[config.mk]
export PLATFORM = ihp-sg13g2
export DESIGN_NAME = z80_ifetch_responder_flat
export DESIGN_NICKNAME = d
export VERILOG_FILES = /design/src/rtl/z80_ifetch_responder_if.sv /design/src/rtl/z80_ifetch_responder.sv /design/src/flat_wrapper.sv
export SDC_FILE = /design/constraint.sdc
export NUM_CORES = 1
export LEC_CHECK = 0
export ABC_AREA = 1
export ABC_CLOCK_PERIOD_IN_PS = 1000
export BUFFER_PORTS_ARGS = -buffer_cell sg13g2_buf_4
export CORE_ASPECT_RATIO = 0.7
export CORE_MARGIN = 24
export CORE_UTILIZATION = 50
export CTS_CLUSTER_DIAMETER = 40
export DETAILED_ROUTE_END_ITERATION = 8
export PLACE_DENSITY_LB_ADDON = 0.08
export SYNTH_ARGS = -nofsm -noshare
export SYNTH_HDL_FRONTEND = slang
export SYNTH_SLANG_ARGS = --single-unit
[constraint.sdc]
create_clock -name CLK -period 1 [get_ports CLK]
set_input_delay 0.15 -clock CLK [delete_from_list [all_inputs] [get_ports CLK]]
set_output_delay 0.15 -clock CLK [all_outputs]
set_load 0.05 [all_outputs]
[src/rtl/z80_ifetch_responder_if.sv]
// Fetcher-side and backing-memory-side signals of the instruction fetch responder.
// master = fetcher/memory environment, slave = the responder.
interface z80_ifetch_responder_if;
    logic        I_MREQ;
    logic [15:0] I_addr;
    logic [7:0]  I_data;
    logic        I_wait;
    logic        INV;
    logic [15:0] INV_addr;
    logic        M_req;
    logic [15:0] M_addr;
    logic [7:0]  M_data;
    logic        M_ack;
    logic        ERR;

    modport master (
        output I_MREQ, I_addr, INV, INV_addr, M_data, M_ack,
        input  I_data, I_wait, M_req, M_addr, ERR
    );

    modport slave (
        input  I_MREQ, I_addr, INV, INV_addr, M_data, M_ack,
        output I_data, I_wait, M_req, M_addr, ERR
    );
endinterface

[src/rtl/z80_ifetch_responder.sv]
// Single-line (4-byte) instruction fetch buffer: zero-latency hits, in-order line fill
// from backing memory, code-write invalidation with fill poisoning, and per-byte timeout.
module z80_ifetch_responder #(
    parameter int unsigned TIMEOUT = 64
) (
    input logic                   CLK,
    input logic                   RST,
    z80_ifetch_responder_if.slave bus
);

    localparam int unsigned TimerW = $clog2(TIMEOUT + 1);
    localparam logic [TimerW-1:0] TimerLast = TimerW'(TIMEOUT - 1);

    typedef enum logic [1:0] {StIdle, StFill, StAbort} state_e;

    state_e            state_q, state_d;
    logic [7:0]        line_q [4];
    logic [7:0]        line_d [4];
    logic [13:0]       tag_q, tag_d;
    logic              valid_q, valid_d;
    logic [13:0]       fill_tag_q, fill_tag_d;
    logic [1:0]        cnt_q, cnt_d;
    logic [TimerW-1:0] timer_q, timer_d;
    logic              poison_q, poison_d;
    logic              err_q, err_d;

    logic       hit;
    logic       inv_tag;
    logic       inv_fill;
    logic       i_wait;
    logic [7:0] i_data;
    logic       m_req;

    assign hit      = valid_q && (tag_q == bus.I_addr[15:2]);
    assign inv_tag  = bus.INV && (bus.INV_addr[15:2] == tag_q);
    assign inv_fill = bus.INV && (bus.INV_addr[15:2] == fill_tag_q);

    always_comb begin
        state_d    = state_q;
        line_d     = line_q;
        tag_d      = tag_q;
        valid_d    = valid_q;
        fill_tag_d = fill_tag_q;
        cnt_d      = cnt_q;
        timer_d    = timer_q;
        poison_d   = poison_q;
        err_d      = err_q;
        i_wait     = 1'b0;
        i_data     = 8'h00;
        m_req      = 1'b0;

        unique case (state_q)
            StIdle: begin
                if (inv_tag) begin
                    valid_d = 1'b0;
                end
                if (bus.I_MREQ) begin
                    if (hit) begin
                        i_data = line_q[bus.I_addr[1:0]];
                    end else begin
                        i_wait     = 1'b1;
                        state_d    = StFill;
                        fill_tag_d = bus.I_addr[15:2];
                        cnt_d      = 2'd0;
                        timer_d    = '0;
                        valid_d    = 1'b0;
                        poison_d   = 1'b0;
                    end
                end
            end
            StFill: begin
                i_wait = 1'b1;
                m_req  = 1'b1;
                if (inv_fill) begin
                    poison_d = 1'b1;
                end
                if (bus.M_ack) begin
                    line_d[cnt_q] = bus.M_data;
                    cnt_d         = cnt_q + 2'd1;
                    timer_d       = '0;
                    if (cnt_q == 2'd3) begin
                        tag_d   = fill_tag_q;
                        // A write landing in the final cycle may already be stale in the line.
                        valid_d = !(poison_q || inv_fill);
                        state_d = StIdle;
                    end
                end else if (timer_q == TimerLast) begin
                    timer_d = '0;
                    err_d   = 1'b1;
                    state_d = StAbort;
                end else begin
                    timer_d = timer_q + 1'b1;
                end
            end
            StAbort: begin
                if (inv_tag) begin
                    valid_d = 1'b0;
                end
                state_d = StIdle;
            end
            default: state_d = StIdle;
        endcase

        if (RST) begin
            i_wait = 1'b0;
            i_data = 8'h00;
            m_req  = 1'b0;
        end
    end

    always_ff @(posedge CLK) begin
        if (RST) begin
            state_q    <= StIdle;
            line_q     <= '{default: 8'h00};
            tag_q      <= '0;
            valid_q    <= 1'b0;
            fill_tag_q <= '0;
            cnt_q      <= 2'd0;
            timer_q    <= '0;
            poison_q   <= 1'b0;
            err_q      <= 1'b0;
        end else begin
            state_q    <= state_d;
            line_q     <= line_d;
            tag_q      <= tag_d;
            valid_q    <= valid_d;
            fill_tag_q <= fill_tag_d;
            cnt_q      <= cnt_d;
            timer_q    <= timer_d;
            poison_q   <= poison_d;
            err_q      <= err_d;
        end
    end

    assign bus.I_wait = i_wait;
    assign bus.I_data = i_data;
    assign bus.M_req  = m_req;
    assign bus.M_addr = {fill_tag_q, cnt_q};
    assign bus.ERR    = err_q;

endmodule

[src/flat_wrapper.sv]
// flat-port wrapper written by rule: the top's interface ports become plain ports
module z80_ifetch_responder_flat 
#(
    parameter int unsigned TIMEOUT = 64
)
  (CLK, RST, bus_I_MREQ, bus_I_addr, bus_INV, bus_INV_addr, bus_M_data, bus_M_ack, bus_I_data, bus_I_wait, bus_M_req, bus_M_addr, bus_ERR);
  z80_ifetch_responder_if bus_i ();
  input logic CLK;
  input logic RST;
  input wire logic [$bits(bus_i.I_MREQ)-1:0] bus_I_MREQ;
  input wire logic [$bits(bus_i.I_addr)-1:0] bus_I_addr;
  input wire logic [$bits(bus_i.INV)-1:0] bus_INV;
  input wire logic [$bits(bus_i.INV_addr)-1:0] bus_INV_addr;
  input wire logic [$bits(bus_i.M_data)-1:0] bus_M_data;
  input wire logic [$bits(bus_i.M_ack)-1:0] bus_M_ack;
  output wire logic [$bits(bus_i.I_data)-1:0] bus_I_data;
  output wire logic [$bits(bus_i.I_wait)-1:0] bus_I_wait;
  output wire logic [$bits(bus_i.M_req)-1:0] bus_M_req;
  output wire logic [$bits(bus_i.M_addr)-1:0] bus_M_addr;
  output wire logic [$bits(bus_i.ERR)-1:0] bus_ERR;
  assign bus_i.I_MREQ = bus_I_MREQ;
  assign bus_i.I_addr = bus_I_addr;
  assign bus_i.INV = bus_INV;
  assign bus_i.INV_addr = bus_INV_addr;
  assign bus_i.M_data = bus_M_data;
  assign bus_i.M_ack = bus_M_ack;
  assign bus_I_data = bus_i.I_data;
  assign bus_I_wait = bus_i.I_wait;
  assign bus_M_req = bus_i.M_req;
  assign bus_M_addr = bus_i.M_addr;
  assign bus_ERR = bus_i.ERR;
  z80_ifetch_responder #(.TIMEOUT(TIMEOUT)) u_core (.CLK(CLK), .RST(RST), .bus(bus_i));
endmodule
After elaboration in Yosys (flattened, before gate mapping). Cells that the tools add are included.

Equal/unequal tests: 14. Div/mod/pow operators: 0. Multiply operators: 0. Reduce and logical (&&, ||, !) cells: 18. Shifts and indexed selects: 0. $lt $le $gt $ge: 3. Add/sub/neg operators: 2. Muxes and demuxes: 41. Bitwise operators: 4.

Operators with widths (count): $mux W8 (7); $eq A14 B14 Y1 (3); $bwmux W32 (1); $mux W7 (4); $bmux W8 S2 (1); $demux W8 S2 (1); $mux W2 (8); $reduce_and A3 Y1 (5); $pmux W7 S2 (1); $mux W1 (13); $reduce_and A4 Y1 (3); $pmux W2 S2 (2); $add A7 B1 Y7 const B (1); $eq A7 B6 Y1 const B (1); $ge A3 B3 Y1 const B (2); $ne A2 B2 Y1 const B (3); $ne A3 B2 Y1 const B (2); $not A2 Y3 (2); $eq A2 B2 Y1 const B (2); $logic_and A1 B1 Y1 (4); $ne A2 B1 Y1 const B (2); $pmux W1 S2 (2); $lt A3 B1 Y1 const B (1); $pmux W1 S3 (1); other kinds (9) (10).

Memories kept: 0. Register bits: 74. RAM bits: 0. Output and inout port bits: 27. Latch bits: 0. Input port bits: 45. Memory bits (read-only): 0. Word-level logic and storage cells: 94.

Longest topological paths before layout. Gate-level depths: netlist of the first run.

Depth after elaboration: 8. Gate-level depth with buffers: 12. Depth with buffers taken out: 12.

Worst setup path after synthesis of the first run. Ideal clock, no wire load.

Kind: reg-to-output. Start: register u_core.tag_q[7]. End: output port bus_I_data[0]. Buffers on the path: 1. Required time: 0.850 ns. Slack: -0.217 ns. Cell stages (with the launch flop): 10. Data arrival time: 1.067 ns. Cells stage by stage: dfrbpq_1 > inv_2 > nand2_1 > nand2_1 > nor2_2 > nand2_2 > nor2_2 > nand4_1 > buf_1 > a21oi_1.

Longest elaborated chain between the ends: 6.

Ends and longest elaborated chain: start, declared (RTL line z80_ifetch_responder.sv:19) `logic [13:0] tag_q, tag_d;`; start signal, assigned (RTL line z80_ifetch_responder.sv:125) `tag_q <= tag_d;`; $eq A14 B14 Y1 (RTL line z80_ifetch_responder.sv:34) `assign hit = valid_q && (tag_q == bus.I_addr[15:2]);`; $logic_and A1 B1 Y1 (RTL line z80_ifetch_responder.sv:34); $mux W8 (RTL line z80_ifetch_responder.sv:58) `if (hit) begin`; $mux W8 (RTL line z80_ifetch_responder.sv:57) `if (bus.I_MREQ) begin`; $mux W8 (RTL line z80_ifetch_responder.sv:52) `unique case (state_q)`; $mux W8 (RTL line z80_ifetch_responder.sv:104) `if (RST) begin`; end, declared (RTL line flat_wrapper.sv:16) `output wire logic [$bits(bus_i.I_data)-1:0] bus_I_data;`.

No other way between the ends.

Worst setup path after layout of the first run.
Start: register u_core.tag_q[7]. End: output port bus_I_data[4].

Same word-level chain as after synthesis.

==> results of run 1 <==
metal layers:
layer | global-route usage | up-vias | wire length (um)
Metal5 | 0 | - | 5
Metal4 | 0.001092 | 2 | 487
Metal3 | 0.1411 | 93 | 8419
Metal2 | 0.2118 | 1968 | 10020
Metal1 | - | 2302 | -
stage by stage:
step | total power, uW | TNS [ns] | worst slack (ns) | cells
finish | 8618 | -15.46 | -0.5330 | 829
global route | 8887 | -22.56 | -0.6382 | 829
CTS | 8621 | -11.06 | -0.5211 | 813
detailed placement | 4971 | -9.391 | -0.2700 | 760
global placement | 4953 | -6.917 | -0.2581 | 760
floorplan | 4606 | -0.3545 | -0.04431 | 605
final cells by class:
| cell class | count | area [sq um] | share of cell area |
|---|---|---|---|
| tie | 74 | 537.1 | 0.04669 |
| clock buffer | 26 | 814.7 | 0.07083 |
| inverter | 88 | 520.7 | 0.04528 |
| sequential | 74 | 3652 | 0.3176 |
| clock inverter | 6 | 32.66 | 0.002840 |
| multi-input combinational | 343 | 3266 | 0.2840 |
| timing repair buffer | 218 | 2678 | 0.2328 |
cell families (layout without fill, tap and decap cells):
group	count (synthesis)	in the layout
AO/OA/AOI/OAI	186	186
XOR/XNOR	14	14
buffers and inverters	114	338
AND/OR/NAND/NOR	143	143
flip-flops	74	74
other	1	74
power by group through the flow:
| stage | logic (uW) | clock network [uW] | registers [uW] |
|---|---|---|---|
| 5_1_grt | 959 | 3750 | 4170 |
| 6_report | 880 | 3570 | 4170 |
| 3_3_place_gp | 754 | 0 | 4200 |
| 2_1_floorplan | 326 | 0 | 4280 |
| 3_5_place_dp | 769 | 0 | 4200 |
| 4_1_cts | 845 | 3610 | 4170 |
critical path: cells and delay by family, from the launching register on:
family / cells / cell delay, ns
AND/OR/NAND/NOR: 6 / 0.56
flip-flops: 1 / 0.19
buffers and inverters: 2 / 0.27
AO/OA/AOI/OAI: 1 / 0.09
sequential cells by signal, indices dropped and copies added (netlist names):
name	cells
u_core.timer_q	7
u_core.poison_q	1
u_core.tag_q	14
u_core.state_q	2
u_core.line_q	32
u_core.valid_q	1
u_core.cnt_q	2
u_core.fill_tag_q	14
u_core.bus.ERR	1
what timing repair did:
action	in CTS	in global routing
endpoints found under the hold margin	0	0
setup endpoints to repair	79	78
setup buffers	22	17
gates cloned	0	0
pin swaps	14	22
gates resized for setup	44	36
cells in the final DEF, fill, tap and decap left out:
cell type  instances
a221oi_1           1
a21oi_2           15
buf_4             68
buf_2             20
inv_2             13
inv_1             79
xor2_1             5
nand2b_2           1
inv_8              1
buf_8             31
buf_16            18
a21oi_1           82
nand2_1           34
nor2_2            13
nor2b_1           10
nor3_1             4
xnor2_1            9
nand2b_1           2
a22oi_1            3
buf_1            107
nor4_1             4
o21ai_1           85
nor2_1            30
dfrbpq_2          15
dfrbpq_1          59
or2_1              1
nand4_1            3
inv_4              1
nand3_1           12
tiehi             74
and2_1             1
nand3b_1           2
nand2_2           25
nor3_2             1
how the worst min path moves through the flow:
stage                      from               endpoint  slack, ns  depth (start not counted)
3_5_place_dp   u_core.line_q[1]       u_core.line_q[1]       0.28                          2
4_1_cts           bus_M_data[7]       u_core.line_q[7]       0.05                          3
5_1_grt           bus_M_data[1]       u_core.line_q[1]       0.05                          3
2_1_floorplan    bus_I_addr[15]  u_core.fill_tag_q[13]       0.25                          2
3_3_place_gp   u_core.line_q[1]       u_core.line_q[1]       0.28                          2
6_report          bus_M_data[7]       u_core.line_q[7]       0.07                          3
==> summary.txt, run 1 <==
Synthesis
  – Simple-gate share of the synthesized area: 0.1589
  – Ys flop type: dfrbpq_1
  – Cell type with the largest total area after synthesis: dfrbpq_1
  – Yosys reg bits: 74
  – Avg Cell Area, Syn: 14.19 sq um
  – Cell with the most instances after synthesis: a21oi_1
  – Mapped Area: 7548 sq um
  – Yosys cell types: 30
  – Synth top area share: 0.4803
  – Compound-gate portion of the synthesized area: 0.2257
  – Multiplexer share of the synthesized area: 0
  – Register area share after synthesis: 0.4803
  – Synth Warn #: 1
  – Post-synthesis xor/xnor area fraction: 0.02692
  – Largest family of logic cells by synthesized area: compound AO/OA/AOI/OAI gates
  – Main area contributors after synthesis: dfrbpq_1 (48%), a21oi_1 (12%), o21ai_1 (10%)
  – Synth top cells by count: a21oi_1 (96), o21ai_1 (85), dfrbpq_1 (74), inv_1 (74), nand2_1 (53)
  – Mapped Cells: about 530

Setup path
  – Cells on worst reg2reg path: 14
  – Cell repeated most along the worst path: nand2_2
  – Crit path largest cell delay: between 0.15 and 0.2 ns
  – Startpoint Class: flip-flop
  – Worst-path fanout max: 8
  – WP data required: 0.85 ns
  – WS Path Type: flip-flop to output port
  – Flop2flop setup slack: -0.41 ns
  – Critical Path AT: 1.38 ns
  – Worst r2r dst: u_core.fill_tag_q[8]
  – RR Startpoint: u_core.tag_q[7]
  – Worst setup EP type: output port
  – Setup crit end: bus_I_data[4]
  – Worst setup path startpoint: u_core.tag_q[7]
  – Critical path cell sequence: nand2_2 -> nand2_1 -> nor2_1 -> nand2_2 -> nor2_2 -> nand4_1 -> buf_4 -> a21oi_2 -> buf_8
  – Critical path's slowest cell: dfrbpq_2

Global route
  – First-pass GRT wire length: just under 30000 um
  – Antenna violations before repair: 0
  – Largest net degree at the start of global routing: 17
  – GRT overflow: 0
  – Vias in the first global route: roughly 4500
  – GR Util All Layers: 0.08614

STA
  – Max Fclk: 652.3 MHz
  – Unrepaired setup endpoints after global routing: true
  – Fin crit share: 1.533
  – Final WS setup: -0.5330 ns
  – Final hold slack: 0.06880 ns
  – Final setup skew: 0.005407 ns
  – Tmin final: 1.533 ns
  – Final hold vios: 0
  – Pins over their fanout limit: 1
  – Worst slew margin: 0.9160
  – Worst-margin pin slew: 0.2106 ns
  – Pins Over Slew Limit: 0
  – Final Setup Violations: 82

Floorplan
  – Core area: 14390 sq um
  – Die area: 29380 sq um
  – Die height: 150.8 um
  – FP Rows: 26
  – Tap cells: 0
  – Die width: 194.9 um
  – Starting density of the core: 0.5246
  – Io pins: 72

Route
  – 1st-iter DRT viols: 350
  – TritonRoute pass-1 iters: 4
  – Routed length per instance: 22.84 um
  – Final ANT Viol Nets: 0
  – Drt total wl: between 15000 and 20000 um
  – Via count: approximately 4400
  – Drt drc: 0
  – Via density per instance: 5.265

Placement
  – I/O Buffers: 69
  – Area of placed instances: 9863 sq um
  – DPL Wire Length: 14340 um
  – RD Place Congestion: 0.5083

Worst hold path
  – Hold Path Class: input port to flip-flop

Outcome
  – Failing checks: fanout limit, setup timing
  – Status: finished with violations

Final layout
  – # nets final: 861
  – Share of layout cells above drive strength 1: 0.2678
  – Final core utilization: 0.7994
  – N_diodes: 0
  – Area delta synth->final: 52.38%
  – Filler Cell Count: around 610
  – Design Area, Final: 11500 sq um

Clock network
  – Clock buffer count from CTS: 17
  – Root buf cell: buf_8
  – CTS tree: done
  – Clock tree buffer depth: 2
  – CTS sink cnt: 74
  – Post-CTS Hold Buffers: 0
  – Worst-Skew Late Latency: 0.30 ns
  – H-tree Lvls: 4
  – Worst-path clk slew: 0.03 ns

Pwr
  – P_sw: between 1500 and 2000 uW
  – Max VDD drop: roughly 8800 uV
  – Sw frac: 0.1852
  – Sequential share of power: 0.484
  – P_int: around 7000 uW
  – Leakage power: 0.2778 uW
  – Power density over the cells: 749.3 nW/um^2
  – Power share of the combinational group: 0.102
  – Clk network pwr share: 0.414

Run
  – Max-Cap Viols: 0
Note: power is estimated with default switching activity, not from simulation.
==> run 2, diff against run 1 <==
--- a/config.mk
+++ b/config.mk
@@ -8,7 +8,6 @@
 export ABC_AREA = 1
 export ABC_CLOCK_PERIOD_IN_PS = 1000
 export BUFFER_PORTS_ARGS = -buffer_cell sg13g2_buf_4
-export CORE_ASPECT_RATIO = 0.7
 export CORE_MARGIN = 24
 export CORE_UTILIZATION = 50
 export CTS_CLUSTER_DIAMETER = 40
==> run 2 against run 1 <==
Net effect:
- the run still ends with fanout limit, setup timing unresolved
- largest power group unchanged
- wire length fell by 5.7%
- combinational power rose by 1%
- highest routed layer is now Metal4
- critical path depth did not move
- die area fell by 0.64%
- largest cell class unchanged
==> summary.txt, run 2 (synthesis results as in run 1) <==
Outcome
  – Status: finished with violations
  – Failing checks: fanout limit, setup timing

Route
  – Drt drc: 0 (unchanged)
  – Final ANT Viol Nets: 0 (unchanged)
  – Routed length per instance: 21.76 um (-4.8%)
  – Via density per instance: 5.245 (-0.39%)
  – 1st-iter DRT viols: 275 (-21%)
  – Drt total wl: 17860 um (-5.7%)
  – TritonRoute pass-1 iters: 4 (unchanged)
  – Via count: 4306 (-1.4%)

Pwr
  – Power density over the cells: 647.7 nW/um^2 (-14%)
  – Power share of the combinational group: 0.123 (+0.021)
  – Leakage power: 0.2897 uW (+4.3%)
  – P_sw: 1381 uW (-13%)
  – Clk network pwr share: 0.301 (-0.113)
  – P_int: 5840 uW (-17%)
  – Max VDD drop: 12060 uV (+37%)
  – Sw frac: 0.1913 (+0.006111)
  – Sequential share of power: 0.576 (+0.092)

Setup path
  – Worst setup path startpoint: u_core.tag_q[13]
  – RR Startpoint: u_core.tag_q[13]
  – Worst r2r dst: u_core.fill_tag_q[6]
  – Critical Path AT: 1.32 ns (-0.06 ns)
  – Setup crit end: bus_I_data[7]
  – Cells on worst reg2reg path: 13 (-1)
  – WS Path Type: flip-flop to output port
  – Worst-path fanout max: 8 (unchanged)
  – Worst setup EP type: output port
  – WP data required: 0.85 ns (about the same)
  – Flop2flop setup slack: -0.30 ns (+0.11 ns)
  – Startpoint Class: flip-flop

Floorplan
  – Die height: 170.9 um (+13%)
  – Die area: 29190 sq um (-0.64%)
  – Starting density of the core: 0.5262 (+0.001659)
  – Io pins: 72 (unchanged)
  – Die width: 170.9 um (-12%)
  – Core area: 14340 sq um (-0.32%)
  – Tap cells: 0 (unchanged)
  – FP Rows: 31 (+19%)

STA
  – Tmin final: 1.469 ns (-0.06361 ns)
  – Setup TNS: -12.74 ns (+2.721 ns)
  – Final WS setup: -0.4694 ns (+0.06361 ns)
  – Fin crit share: 1.469 (-0.06361)
  – Max Fclk: 680.5 MHz (+4.3%)
  – Final setup skew: 0.003891 ns (-0.001516 ns)
  – Worst-margin pin slew: 0.2241 ns (+0.01346 ns)
  – Pins over their fanout limit: 1 (unchanged)
  – Pins Over Slew Limit: 0 (unchanged)
  – Final Setup Violations: 62 (-24%)
  – Final hold vios: 0 (unchanged)
  – Unrepaired setup endpoints after global routing: true
  – Worst slew margin: 0.9106 (-0.005368)

Final layout
  – Biggest register: u_core.line_q
  – Number of flip-flops in the largest register: 32 (unchanged)
  – # nets final: 853 (-0.93%)
  – Filler Cell Count: 622 (+2.6%)
  – Design Area, Final: 11150 sq um (-3.1%)
  – N_diodes: 0 (unchanged)
  – Share of layout cells above drive strength 1: 0.2789 (+0.01114)
  – Highest-count cells in the layout ignoring fill and taps: buf_1 (100), o21ai_1 (85), inv_1 (79), a21oi_1 (78), tiehi (74)
  – Commonest non-fill, non-tap cell in the layout: buf_1
  – Top flop regs: u_core.line_q: 32 flops, u_core.fill_tag_q: 14 flops, u_core.tag_q: 14 flops
  – Area delta synth->final: 47.72%

Run
  – Max-Cap Viols: 0 (unchanged)

Placement
  – I/O Buffers: 69 (unchanged)
  – DPL Wire Length: 13810 um (-3.7%)
  – RD Place Congestion: 0.5616 (+10%)
  – Area of placed instances: 9878 sq um (+0.15%)
  – Post-Place Worst Slack: -0.2069 ns (+0.06313 ns)

Global route
  – Largest net degree at the start of global routing: 17 (unchanged)
  – Metal4 Use GR: 0.001088 (-0.000003563)
  – Vias in the first global route: 4334 (-3.8%)
  – Layer with the highest usage: Metal2
  – GRT overflow: 0 (unchanged)
  – First-pass GRT wire length: 28070 um (-2.8%)
  – GRT Metal2 Usage: 0.2266 (+0.01485)
  – GR Util All Layers: 0.08503 (-0.001104)
  – GRT Metal3 Usage: 0.1240 (-0.01712)
  – Antenna violations before repair: 0 (unchanged)

Clock network
  – Clock buffer count from CTS: 17 (unchanged)
  – Clock tree buffer depth: 2 (unchanged)
  – H-tree Lvls: 4 (unchanged)
  – Worst-path clk slew: 0.03 ns (about the same)
  – CTS sink cnt: 74 (unchanged)
  – Root buf cell: buf_4
  – CTS tree: done
  – Worst-Skew Late Latency: 0.34 ns (+0.04 ns)

Worst hold path
  – Hold Path Class: input port to flip-flop
-- run 2: cell types whose count changed in the layout (fill, tap and decap cells not counted), moves of 2 or more --
cell,change
a21oi_1,-4
a21oi_2,+4
buf_1,-7
buf_16,-17
buf_4,-5
buf_8,+20
dfrbpq_1,-2
dfrbpq_2,+2
dlygate4sd3_1,+2
nor2_1,-2
nor2_2,+2
-- run 2: worst max-delay path: stages (launching register included) --
cell      delay [ns]
dfrbpq_2        0.20
nand2_1         0.06
nand2_1         0.07
nor2_2          0.06
nand2_2         0.07
nor2_2          0.07
nand4_1         0.11
buf_4           0.14
a21oi_2         0.10
buf_8           0.11
-- run 2: final cells by class --
cell class	instances	area, sq um	area share
clock buffer	26	457.2	0.04101
clock inverter	6	32.66	0.002929
inverter	88	520.7	0.04670
multi-input combinational	343	3309	0.2968
sequential	74	3656	0.3279
tie	74	537.1	0.04817
timing repair buffer	210	2636	0.2365
-- run 2: how the worst min path moves through the flow --
stage	to	cells past startpoint	startpoint
floorplan	u_core.fill_tag_q[13]	2	bus_I_addr[15]
global placement	u_core.line_q[29]	2	u_core.line_q[29]
detailed placement	u_core.line_q[3]	2	u_core.line_q[3]
CTS	u_core.cnt_q[1]	3	RST
global route	u_core.line_q[13]	3	bus_M_data[5]
finish	u_core.line_q[22]	3	bus_M_data[6]
-- run 2: what timing repair did --
item | 4_1_cts | 5_1_grt
cloned | 0 | 0
hold endpoints to repair | 2 | 1
endpoints found under the setup margin | 69 | 90
resized for setup | 49 | 49
setup buffers | 24 | 13
pin swaps | 24 | 26
hold buffers | 1 | 1
-- run 2: metrics by stage --
| step | cells | hold slack, ns | power [uW] | utilization |
|---|---|---|---|---|
| floorplan | 605 | 0.2487 | 4606 | - |
| global placement | 760 | 0.2770 | 4949 | 0.6887 |
| detailed placement | 760 | 0.2807 | 4965 | 0.6887 |
| CTS | 814 | 0.007121 | 7196 | 0.7552 |
| global route | 821 | 0.007987 | 7468 | 0.7774 |
| finish | 821 | 0.03281 | 7222 | 0.7774 |
-- run 2: metal layers --
layer	up-vias	wire (um)
Metal1	2301	-
Metal2	1896	9878
Metal3	109	7295
Metal4	0	689
Metal5	-	0
-- run 2: power by group through the flow --
stage	clock, uW	combinational [uW]	sequential [uW]
CTS	2210	828	4160
floorplan	0	326	4280
detailed placement	0	766	4200
global route	2340	969	4160
global placement	0	751	4200
finish	2170	890	4160
==> run 3, diff against run 2 <==
--- a/config.mk
+++ b/config.mk
@@ -10,6 +10,7 @@
 export BUFFER_PORTS_ARGS = -buffer_cell sg13g2_buf_4
 export CORE_MARGIN = 24
 export CORE_UTILIZATION = 50
+export CTS_BUF_LIST = sg13g2_buf_4
 export CTS_CLUSTER_DIAMETER = 40
 export DETAILED_ROUTE_END_ITERATION = 8
 export PLACE_DENSITY_LB_ADDON = 0.08
==> run 3 against run 2 <==
Net effect:
- the flow still finishes with violations (fanout limit, setup timing)
- die area did not move
- first-iteration DRC count shrank 14%
- fmax up 3.0%
- critical path depth did not move
- setup slack better by 0.043 ns
- flip-flop and latch count stayed put
- clock skew grew 0.0057 ns
- global-route usage decreased by 0.078 points
- design area is 0.57% lower
- clock power decreased by 35%
- register-to-register slack worse by 0.08 ns
- critical endpoint unchanged
==> summary.txt, run 3 (synthesis results as in run 1) <==
Outcome
  – Status: finished with violations
  – Failing checks: fanout limit, setup timing

STA
  – Setup TNS: -14.45 ns (-1.711 ns)
  – Unrepaired setup endpoints after global routing: true
  – Pins Over Slew Limit: 0 (unchanged)
  – Final hold vios: 0 (unchanged)
  – Final Setup Violations: 62 (unchanged)
  – Final WS setup: -0.4264 ns (+0.04300 ns)
  – Tmin final: 1.426 ns (-0.04300 ns)
  – Fin crit share: 1.426 (-0.04300)
  – Worst slew margin: 0.9077 (-0.002965)
  – Worst-margin pin slew: 0.2315 ns (+0.007436 ns)
  – Final setup skew: 0.009596 ns (+0.005705 ns)
  – Max Fclk: 701.1 MHz (+3.0%)
  – Pins over their fanout limit: 1 (unchanged)
  – Final hold slack: 0.07062 ns (+0.03781 ns)

Final layout
  – Area delta synth->final: 46.88%
  – # nets final: 861 (+0.94%)
  – Top flop regs: u_core.line_q: 32 flops, u_core.fill_tag_q: 14 flops, u_core.tag_q: 14 flops
  – Post-route insts no fill: 829 (+0.97%)
  – Highest-count cells in the layout ignoring fill and taps: buf_1 (101), inv_1 (88), o21ai_1 (85), buf_4 (81), a21oi_1 (78)
  – Commonest non-fill, non-tap cell in the layout: buf_1
  – Number of flip-flops in the largest register: 32 (unchanged)
  – Biggest register: u_core.line_q
  – N_diodes: 0 (unchanged)
  – Share of layout cells above drive strength 1: 0.2774 (-0.001485)

Global route
  – GRT Metal2 Usage: 0.2258 (-0.0007771)
  – Antenna violations before repair: 0 (unchanged)
  – Largest net degree at the start of global routing: 17 (unchanged)
  – Metal4 Use GR: 0.001088 (unchanged)
  – GRT overflow: 0 (unchanged)
  – GR Util All Layers: 0.08425 (-0.0007845)
  – GRT Metal3 Usage: 0.1218 (-0.002171)
  – First-pass GRT wire length: 27880 um (-0.67%)
  – Vias in the first global route: 4289 (-1.0%)
  – Layer with the highest usage: Metal2

Floorplan
  – Tap cells: 0 (unchanged)
  – Core area: 14340 sq um (unchanged)
  – Die height: 170.9 um (unchanged)
  – Starting density of the core: 0.5262 (unchanged)
  – Die area: 29190 sq um (unchanged)
  – Die width: 170.9 um (unchanged)
  – Io pins: 72 (unchanged)
  – FP Rows: 31 (unchanged)

Clock network
  – Worst-path clk slew: 0.05 ns (+0.02 ns)
  – CTS sink cnt: 74 (unchanged)
  – Worst-Skew Late Latency: 0.29 ns (-0.05 ns)
  – Clock tree buffer depth: 2 (unchanged)
  – Clock buffer count from CTS: 17 (unchanged)
  – H-tree Lvls: 4 (unchanged)
  – Root buf cell: buf_4
  – CTS tree: done

Pwr
  – Leakage power: 0.2889 uW (-0.28%)
  – Power density over the cells: 579.5 nW/um^2 (-11%)
  – Max VDD drop: 9208 uV (-24%)

Route
  – Drt total wl: 17890 um (+0.13%)
  – Routed length per instance: 21.58 um (-0.84%)
  – Final ANT Viol Nets: 0 (unchanged)
  – 1st-iter DRT viols: 236 (-14%)
  – Via count: 4337 (+0.72%)
  – TritonRoute pass-1 iters: 4 (unchanged)
  – Via density per instance: 5.232 (-0.25%)
  – Drt drc: 0 (unchanged)

Setup path
  – Critical Path AT: 1.28 ns (-0.04 ns)
  – Startpoint Class: flip-flop
  – Worst-path fanout max: 8 (unchanged)
  – WP data required: 0.85 ns (about the same)
  – Worst setup EP type: output port
  – WS Path Type: flip-flop to output port

Placement
  – RD Place Congestion: 0.5616 (unchanged)
  – DPL Wire Length: 13810 um (unchanged)
  – Post-Place Worst Slack: -0.2069 ns (unchanged)
  – Cells after DPL: 760 (unchanged)
  – I/O Buffers: 69 (unchanged)

Worst hold path
  – Hold Path Class: input port to flip-flop

Run
  – Max-Cap Viols: 0 (unchanged)
-- run 3: report_power, final --
part | internal (uW) | switching, uW
Clock | 664 | 733
Sequential | 4110 | 39.2
Combinational | 386 | 492
Total | 5160 | 1260
-- run 3: final cells by class --
class | instances | area, sq um
Sequential cell | 74 | 3656
Multi-Input combinational cell | 343 | 3320
Clock buffer | 17 | 246.8
Clock inverter | 15 | 81.65
Timing Repair Buffer | 218 | 2723
Fill cell | 619 | 3257
Tie cell | 74 | 537.1
Inverter | 88 | 520.7
-- run 3: metal layers --
metal / share of wire / wire (um) / up-vias
Metal2: 0.55 / 9781 / 1909
Metal4: 0.038 / 686 / 0
Metal1: - / - / 2314
Metal5: 0 / 0 / -
Metal3: 0.41 / 7418 / 114
-- run 3: critical path: stages (launching register included) --
cell      delay [ns]
dfrbpq_2        0.20
nand2_1         0.06
nand2_2         0.06
nor2_2          0.06
nand2_2         0.06
nor2_2          0.07
nand4_1         0.12
buf_4           0.14
a21oi_2         0.10
buf_8           0.11
-- run 3: repair_timing --
action,CTS,global route
setup buffers,23,18
setup endpoints to repair,69,83
pin swaps,21,35
endpoints found under the hold margin,1,0
hold buffers,2,0
resized for setup,50,45
-- run 3: final timing paths --
kind / from / endpoint / slack, ns / depth (start not counted)
worst max-delay path: u_core.tag_q[13] / bus_I_data[7] / -0.43 / 9
worst min-delay path: RST / u_core.cnt_q[1] / 0.07 / 3
worst max register to register: u_core.tag_q[13] / u_core.fill_tag_q[6] / -0.38 / 14
worst min register to register: u_core.line_q[25] / u_core.line_q[25] / 0.29 / 2
-- run 3: stage by stage --
step | power [uW] | area [sq um] | util
2_1_floorplan | 4606 | 8165 | -
3_5_place_dp | 4965 | 9878 | 0.6887
5_1_grt | 6664 | 11090 | 0.7729
6_report | 6425 | 11090 | 0.7729
4_1_cts | 6422 | 10690 | 0.7454
3_3_place_gp | 4949 | 9878 | 0.6887
